===== config.mk =====
export PLATFORM = asap7
export DESIGN_NAME = nor_gate_array
export DESIGN_NICKNAME = d
export VERILOG_FILES = /design/src/rtl/nor_gate_array.sv
export SDC_FILE = /design/constraint.sdc
export NUM_CORES = 1
export LEC_CHECK = 0
export BUFFER_PORTS_ARGS = -buffer_cell BUFx2_ASAP7_75t_R
export CORE_MARGIN = 1
export CORE_UTILIZATION = 45
export CORNER = BC
export CTS_CLUSTER_DIAMETER = 25
export DETAILED_ROUTE_END_ITERATION = 10
export PLACE_DENSITY = 0.7
export REMOVE_ABC_BUFFERS = 1
export SKIP_CTS_REPAIR_TIMING = 1
export SLEW_MARGIN = 20
export SYNTH_ARGS = -nofsm -noshare
export SYNTH_HDL_FRONTEND = slang
export SYNTH_SLANG_ARGS = --single-unit

===== constraint.sdc =====
# times in ps, capacitances in fF
create_clock -name clk -period 780 [get_ports clk]
set_input_delay 39 -clock clk [delete_from_list [all_inputs] [get_ports clk]]
set_output_delay 39 -clock clk [all_outputs]
set_load 1 [all_outputs]

===== src/rtl/nor_gate_array.sv =====
// nor_gate_array: CHANNELS independent masked FANIN-input NOR gates with a two-phase
// delay model (negedge sample, posedge commit), step/hold enable and toggle debug.
module nor_gate_array #(
   parameter int                  CHANNELS     = 8,
   parameter int                  FANIN        = 4,
   parameter int                  DELAY_CYCLES = 1,
   parameter logic [CHANNELS-1:0] IV           = {CHANNELS{1'b0}},
   parameter int                  CNT_W        = 16
) (
   input  logic                      clk,
   input  logic                      rst,
   input  logic                      en,
   input  logic [CHANNELS*FANIN-1:0] a,
   input  logic [CHANNELS*FANIN-1:0] mask,
   input  logic                      cnt_clr,
   output logic [CHANNELS-1:0]       y,
   output logic [CHANNELS-1:0]       changed,
   output logic [CNT_W-1:0]          toggle_cnt
);

   localparam int INC_W = $clog2(CHANNELS + 1);
   localparam int SUM_W = ((CNT_W > INC_W) ? CNT_W : INC_W) + 1;

   generate
      if (FANIN < 1 || FANIN > 16) begin : g_bad_fanin
         $error("nor_gate_array: FANIN must be in 1..16");
      end
      if (DELAY_CYCLES < 1 || DELAY_CYCLES > 8) begin : g_bad_delay
         $error("nor_gate_array: DELAY_CYCLES must be in 1..8");
      end
   endgenerate

   function automatic logic [INC_W-1:0] popcount(input logic [CHANNELS-1:0] v);
      logic [INC_W-1:0] n;
      n = '0;
      for (int i = 0; i < CHANNELS; i++) begin
         n = n + INC_W'(v[i]);
      end
      return n;
   endfunction

   function automatic logic [CNT_W-1:0] sat_add(input logic [CNT_W-1:0] cnt,
                                                input logic [INC_W-1:0] inc);
      logic [SUM_W-1:0] sum;
      logic [SUM_W-1:0] lim;
      sum = SUM_W'(cnt) + SUM_W'(inc);
      lim = SUM_W'({CNT_W{1'b1}});
      if (sum > lim) begin
         return {CNT_W{1'b1}};
      end
      return sum[CNT_W-1:0];
   endfunction

   // Combinational evaluation: masked inputs are forced low, so a fully masked gate reads 1.
   logic [CHANNELS-1:0] nv;

   always_comb begin
      nv = '0;
      for (int c = 0; c < CHANNELS; c++) begin
         nv[c] = ~|(a[c*FANIN +: FANIN] & ~mask[c*FANIN +: FANIN]);
      end
   end

   // Stage p0: falling-edge sample register.
   logic [CHANNELS-1:0] smp_p0;

   always_ff @(negedge clk or posedge rst) begin
      if (rst) begin
         smp_p0 <= IV;
      end else if (en) begin
         smp_p0 <= nv;
      end
   end

   // Stage p1: rising-edge commit chain; the last entry drives y.
   logic [CHANNELS-1:0] stage_p1 [DELAY_CYCLES];
   logic [CHANNELS-1:0] y_next;
   logic [CHANNELS-1:0] toggles;

   generate
      if (DELAY_CYCLES == 1) begin : g_d1
         assign y_next = smp_p0;
      end else begin : g_dn
         assign y_next = stage_p1[DELAY_CYCLES-2];
      end
   endgenerate

   assign y       = stage_p1[DELAY_CYCLES-1];
   assign toggles = y_next ^ y;

   always_ff @(posedge clk or posedge rst) begin
      if (rst) begin
         for (int k = 0; k < DELAY_CYCLES; k++) begin
            stage_p1[k] <= IV;
         end
         changed    <= '0;
         toggle_cnt <= '0;
      end else begin
         if (en) begin
            stage_p1[0] <= smp_p0;
            for (int k = 1; k < DELAY_CYCLES; k++) begin
               stage_p1[k] <= stage_p1[k-1];
            end
            changed <= toggles;
         end else begin
            changed <= '0;
         end
         // Clear wins over the same-edge increment.
         if (cnt_clr) begin
            toggle_cnt <= '0;
         end else if (en) begin
            toggle_cnt <= sat_add(toggle_cnt, popcount(toggles));
         end
      end
   end

endmodule

==> results_dict.tcl, run 1 <==
set metrics [dict create \
    dominantRegCellSynth "DFFASRHQNx1_ASAP7_75t_R" \
    design.final.nets 516 \
    io_pins 100 \
    timing.max_cap.violations 0 \
    worst-slew-pin-transition_ps 156 \
    synth_warnings 1 \
    slowest_cp_cell "FAx1_ASAP7_75t_R" \
    relSlewSlack_pct 51.1 \
    post_synth_num_cell_types 34 \
    tritoncts "built" \
    count_of_vias_placed_by_the_detailed_router 2988 \
    yosysSeqAreaShare_pct 40.3 \
    grt.overflow.total 0 \
    reg2reg_depth 15 \
    timing.final.hold_violations 0 \
    synthesis.instances 282 \
    hold_depth 2 \
    timing.hold.worst.class "input port to register" \
    vias_per_cell 5.86 \
    timing.setup.critical_path_class "register to register" \
    fin_tns_setup_ps -417 \
    cts.sink_count 40 \
    final.fill_count 451 \
    syn_area_um2 37.7 \
    grt_first_pass_wirelength_um 1260 \
    cts_root_buf "BUFx2_ASAP7_75t_R" \
    synth_area_leader_cell "DFFASRHQNx1_ASAP7_75t_R" \
    antennaDiodeCount 0 \
    rows 33 \
    die_w_um 11.1 \
    finalWorstSetupSlack_ps -29.8 \
    critical_path_arrival_ps 838 \
    critPathBufInv 4 \
    synth_async_sr_flop_share_pct 100 \
    r2r_start "smp_p0[2]" \
    drt.antenna.violating_nets 0 \
    crit_path_max_incr_delay_ps 47 \
    final_routed_wirelength_um 762 \
    crit_path_frequent_cell "FAx1_ASAP7_75t_R" \
    crit_path_cell_trace "XOR2x2 -> FAx1 -> INVx1 -> FAx1 -> INVx1 -> FAx1 -> FAx1 -> INVx4 -> FAx1 -> INVx1 -> MAJx2 -> OR3x2 -> OAI21x1 -> OR4x1 -> AND3x1" \
    portBuffers 99 \
    clk_latency_ps 50 \
    routabilityCongestion 0.533 \
    floorplan.die_area_um2 124 \
    vias_in_the_first_global_route 2947 \
    h-tree-depth 2 \
    status "finished, violations left" \
    drt_pass1_iterations 3 \
    r2r-end "toggle_cnt[7]" \
    failed_checks "negative setup slack" \
    clk_pin_slew_worst_paths_ps 30 \
    final_cells 510 \
    leak_pwr_nw 24.6 \
    placeableCoreArea_um2 80.8 \
    fraction_of_layout_cells_with_a_size_suffix_above_1_pct 40.8 \
    die_h_um 11.1 \
    initial_util_pct 46.6 \
    routed_wire_length_per_instance_um 1.49 \
    first_iter_violations 67 \
    cp-startpoint "smp_p0[2]" \
    dp_hpwl_um 607 \
    clockBufferDepth 2 \
    drc 0 \
    fin_worst_skew_ps 13.1 \
    r2r_setup_slack_ps -30 \
    synthDominantCellAreaShare_pct 40.3 \
    dp_cells 489 \
    cellPowerDensity_nw_per_um2 6950 \
    min_delay_worst_endpoint "toggle_cnt[12]" \
    yosys_register_bits 40 \
    ir_worst_vdd_v 0.00267 \
    place_worst_setup_slack_ps -42.9 \
    syn_area_per_cell_um2 0.134 \
    timing.critical_path.to_type "register" \
    numCtsBuffers 5 \
    timing.critical_path.required_ps 808 \
    global_routing_usage_summed_across_all_routing_layers_pct 7.72 \
    layout-area-overhead-vs-synth_pct 34.5 \
    largest_net_degree_at_the_start_of_global_routing 42 \
    holdCritStartpoint "cnt_clr" \
    worstSetupStartpointType "register" \
    critical_path_cell_count 15 \
    rsz_0062_raised_after_global_routing "yes" \
    timing.critical_path.fanout_max 3 \
    synth_top_cells_by_area "DFFASRHQNx1_ASAP7_75t_R 40%, INVx1_ASAP7_75t_R 8.1%, OR3x1_ASAP7_75t_R 5.8%, AO22x1_ASAP7_75t_R 5.6%, OAI21x1_ASAP7_75t_R 4.6%" \
    report.final.slew_viol_count 0 \
    finalSetupViolations 16 \
    cp_top_family "adder cells" \
]
-- through the flow --
step	power [mW]	cell area, um2	utilization, %	hold slack, ps
after floorplan	0.224	38.1	-	33.0
after global placement	0.270	48.6	60.2	42.4
after detailed placement	0.272	48.6	60.2	43.2
after CTS	0.333	50.0	61.8	9.41
after global routing	0.365	50.7	62.7	8.72
final	0.352	50.7	62.7	10.3
-- where the power goes --
group	switching (mW)	internal (mW)
Clock	0.0320	0.0334
Sequential	0.0100	0.0672
Combinational	0.0891	0.121
Total	0.131	0.221
-- Yosys cell counts (5+ instances only) --
cell / instances
BUFx2_ASAP7_75t_R: 7
INVx1_ASAP7_75t_R: 70
OAI21x1_ASAP7_75t_R: 15
NOR2x1_ASAP7_75t_R: 7
NAND2x1_ASAP7_75t_R: 12
AND2x2_ASAP7_75t_R: 8
FAx1_ASAP7_75t_R: 5
AND3x1_ASAP7_75t_R: 7
OA21x2_ASAP7_75t_R: 13
OR4x1_ASAP7_75t_R: 6
DFFASRHQNx1_ASAP7_75t_R: 40
OR3x1_ASAP7_75t_R: 25
AO22x1_ASAP7_75t_R: 16
XOR2x2_ASAP7_75t_R: 8
-- flip-flops by register name, summed over array words and instances, names as in the netlist --
name,cells
toggle_cnt,16
changed,8
smp_p0,8
y,8
-- layout by cell type (no fill, tap or decap), types with 2 or more instances in the layout --
master and n:
BUFx2_ASAP7_75t_R 104, INVx1_ASAP7_75t_R 77, DFFASRHQNx1_ASAP7_75t_R 40, TIEHIx1_ASAP7_75t_R 40, OR3x1_ASAP7_75t_R 24, BUFx3_ASAP7_75t_R 21, AO22x1_ASAP7_75t_R 16, OAI21x1_ASAP7_75t_R 15
OA21x2_ASAP7_75t_R 13, NAND2x1_ASAP7_75t_R 12, AND2x2_ASAP7_75t_R 8, XOR2x2_ASAP7_75t_R 8, NOR2x1_ASAP7_75t_R 7, AND3x1_ASAP7_75t_R 7, OR4x1_ASAP7_75t_R 6, FAx1_ASAP7_75t_R 5
MAJx2_ASAP7_75t_R 4, OR2x2_ASAP7_75t_R 4, XNOR2x2_ASAP7_75t_R 4, OA211x2_ASAP7_75t_R 4, AOI221x1_ASAP7_75t_R 4, OR5x1_ASAP7_75t_R 3, AO21x1_ASAP7_75t_R 2, INVx4_ASAP7_75t_R 2
AO31x2_ASAP7_75t_R 2, NOR3x1_ASAP7_75t_R 2
-- layout make-up --
type	count	area [um2]	area share, %
clock inverter	9	0.437	0.863
clock buffer	7	0.948	1.87
tap	66	1.92	3.80
sequential	40	15.2	29.9
multi-input combinational	157	18.2	36.0
timing repair buffer	120	9.05	17.9
inverter	71	3.16	6.24
tie	40	1.75	3.45
-- layer usage --
layer | vias up | global-route usage [%] | wire, um
M3 | 189 | 15.6 | 363
M2 | 1574 | 14.6 | 257
M7 | - | 0 | 0
M5 | 0 | 2.92 | 33
M6 | 0 | 0 | 0
M4 | 38 | 4.74 | 107
M1 | 1187 | - | -
-- kinds of logic after synthesis --
group / count (synthesis) / synth area share, %
AO/OA/AOI/OAI: 59 / 19.8
XOR/XNOR: 12 / 5.11
adder cells (fa/ha/maj): 9 / 4.10
buffers and inverters: 85 / 11.9
flip-flops: 40 / 40.3
other: 1 / 0.116
AND/OR/NAND/NOR: 76 / 18.7
-- worst max path at each step --
stage / endpoint / slack [ps]
floorplan: toggle_cnt[7] / -99
global placement: toggle_cnt[12] / -37
detailed placement: toggle_cnt[12] / -43
CTS: toggle_cnt[12] / -54
global route: toggle_cnt[6] / -49
finish: toggle_cnt[7] / -30
(Power assumes the default switching activity.)
==> run 2: changes to the inputs <==
CORE_UTILIZATION = 35   (was 45)
HOLD_SLACK_MARGIN = 5.0   (was default)
PLACE_DENSITY = 0.57   (was 0.7)
==> run 2 against run 1 <==
The run still ends with negative setup slack unresolved. Critical path type unchanged. Largest cell class unchanged. Combinational power is 7% lower. Die area is 23% higher. Sequential power hardly changed. Cell area is 0.20% lower. Register-to-register slack worse by 3 ps. Total power is 2.4% lower. Critical endpoint unchanged. First-iteration DRC count is 49% lower. Flip-flop and latch count stayed put.
==> results_dict.tcl, run 2 (synthesis results as in run 1) <==
set metrics [dict create \
    clk_latency_ps 50 \
    power_frac_comb_pct 57.1 \
    floorplan.die_area_um2 153 \
    fraction_of_layout_cells_with_a_size_suffix_above_1_pct 40.2 \
    die_w_um 12.4 \
    drt.antenna.violating_nets 0 \
    finalPower_mw 0.344 \
    timing.final.hold_violations 0 \
    ir_worst_vdd_v 0.00214 \
    report.final.slew_viol_count 0 \
    leak_pwr_nw 24.3 \
    global_routing_usage_summed_across_all_routing_layers_pct 6.36 \
    failed_checks "negative setup slack" \
    cellPowerDensity_nw_per_um2 6800 \
    timing.critical_path.fanout_max 3 \
    initial_util_pct 35.6 \
    rsz_0062_raised_after_global_routing "yes" \
    clk_pin_slew_worst_paths_ps 31 \
    placeableCoreArea_um2 106 \
    grt_first_pass_wirelength_um 1280 \
    portBuffers 99 \
    first_iter_violations 34 \
    timing.critical_path.to_type "register" \
    commonest_non_fill_non_tap_cells_in_the_layout "104 x BUFx2_ASAP7_75t_R, 77 x INVx1_ASAP7_75t_R, 40 x DFFASRHQNx1_ASAP7_75t_R, 40 x TIEHIx1_ASAP7_75t_R, 24 x OR3x1_ASAP7_75t_R" \
    cts_root_buf "BUFx2_ASAP7_75t_R" \
    internal_power_mw 0.216 \
    design.final.nets 512 \
    timing.hold.worst.class "input port to async pin" \
    count_of_vias_placed_by_the_detailed_router 2927 \
    topRoutingLayerUsed "M5" \
    power.share.switching_pct 37.1 \
    crit_path_max_incr_delay_ps 47 \
    m4_wirelength_um 84 \
    tritoncts "built" \
    final_routed_wirelength_um 772 \
    largest_net_degree_at_the_start_of_global_routing 42 \
    cts.sink_count 40 \
    crit_path_cell_trace "XOR2x2 -> FAx1 -> INVx1 -> FAx1 -> INVx1 -> FAx1 -> FAx1 -> INVx4 -> FAx1 -> INVx1 -> MAJx2 -> OR3x2 -> OAI21x1 -> OR4x1 -> AND3x1" \
    reg2reg_depth 15 \
    m3_length_um 375 \
    routed_wire_length_per_instance_um 1.50 \
    numCtsBuffers 5 \
    m2_length_um 271 \
    timing.setup.critical_path_class "register to register" \
    finalWorstSetupSlack_ps -33.1 \
    worst-slew-pin-transition_ps 150 \
    layout_commonest_cell "BUFx2_ASAP7_75t_R" \
    slowest_cp_cell "FAx1_ASAP7_75t_R" \
    dp_hpwl_um 643 \
    routabilityCongestion 0.546 \
    status "finished, violations left" \
    finalSetupViolations 16 \
    io_pins 100 \
    part_of_the_power_in_registers_pct 22.4 \
    crit_path_frequent_cell "FAx1_ASAP7_75t_R" \
    critical_path_arrival_ps 841 \
    final.fill_count 599 \
    layout-area-overhead-vs-synth_pct 34.3 \
    drc 0 \
    die_h_um 12.4 \
    clockBufferDepth 2 \
    largest_register_ffs 16 \
    holdWs_ps 8.34 \
    drt_pass1_iterations 2 \
    fin_worst_skew_ps 13.7 \
    timing.max_cap.violations 0 \
    power.clock.fraction_pct 20.5 \
    place_worst_setup_slack_ps -51.1 \
    largest_register "toggle_cnt" \
    worstSetupStartpointType "register" \
    relSlewSlack_pct 53.2 \
    timing.critical_path.required_ps 808 \
    vias_per_cell 5.67 \
    net-switching-power_mw 0.128 \
    grt.overflow.total 0 \
    h-tree-depth 2 \
    vias_in_the_first_global_route 2931 \
    rows 38 \
    antennaDiodeCount 0 \
]
run 2: cell count changes in the layout (fill, tap and decap cells not counted):
cell,change
INVx5_ASAP7_75t_R,+1
INVx4_ASAP7_75t_R,-1
BUFx3_ASAP7_75t_R,-3
AO31x2_ASAP7_75t_R,-1
BUFx12_ASAP7_75t_R,+1
BUFx6f_ASAP7_75t_R,-1
run 2: worst paths after layout:
path	start	endpoint	slack, ps
setup reg to reg	smp_p0[2]	toggle_cnt[7]	-33
hold reg to reg	smp_p0[6]	smp_p0[6]	43
min in group clk	cnt_clr	toggle_cnt[12]	10
max in group asynchronous	rst	smp_p0[3]	318
setup / recovery	smp_p0[2]	toggle_cnt[7]	-33
hold / removal	rst	toggle_cnt[10]	8
run 2: critical path, delay by kind of cell, from the launching register on:
kind | cells | cell delay [ps]
flops | 1 | 44
buf+inv | 4 | 49
simple gates | 3 | 65
xor+xnor | 1 | 30
compound gates | 1 | 16
fa+ha+maj | 6 | 195
run 2: power by group through the flow:
| stage | clock network, mW | registers, mW | logic [mW] |
|---|---|---|---|
| after global placement | 0.00343 | 0.0786 | 0.183 |
| after CTS | 0.0714 | 0.0771 | 0.185 |
| after floorplan | 0.00343 | 0.0778 | 0.143 |
| after detailed placement | 0.00343 | 0.0787 | 0.185 |
| after global routing | 0.0744 | 0.0779 | 0.205 |
| final | 0.0706 | 0.0770 | 0.196 |
run 2: metal layers:
metal  up-vias  track usage, %
M1        1176               -
M2        1549            12.0
M3         154            13.3
M4          48            3.76
M5           0            2.15
M6           0               0
M7           -               0
run 2: area by class of cell:
cell class                 count  area, um2  area share [%]
clock inverter                 9      0.452           0.894
timing repair buffer         117       8.79            17.4
clock buffer                   7       1.04            2.05
sequential                    40       15.2            30.0
inverter                      71       3.16            6.26
tap                           76       2.22            4.38
tie                           40       1.75            3.46
multi-input combinational    156       18.0            35.6
run 2: stage by stage:
stage                     util (%)  TNS (ps)  std cells  cell area, um2
after floorplan                  -     -1403        308            38.1
after global placement        46.2      -566        498            48.8
after detailed placement      46.2      -732        498            48.8
after CTS                     47.5      -903        513            50.3
after global routing          47.8      -804        516            50.6
final                         47.8      -456        516            50.6
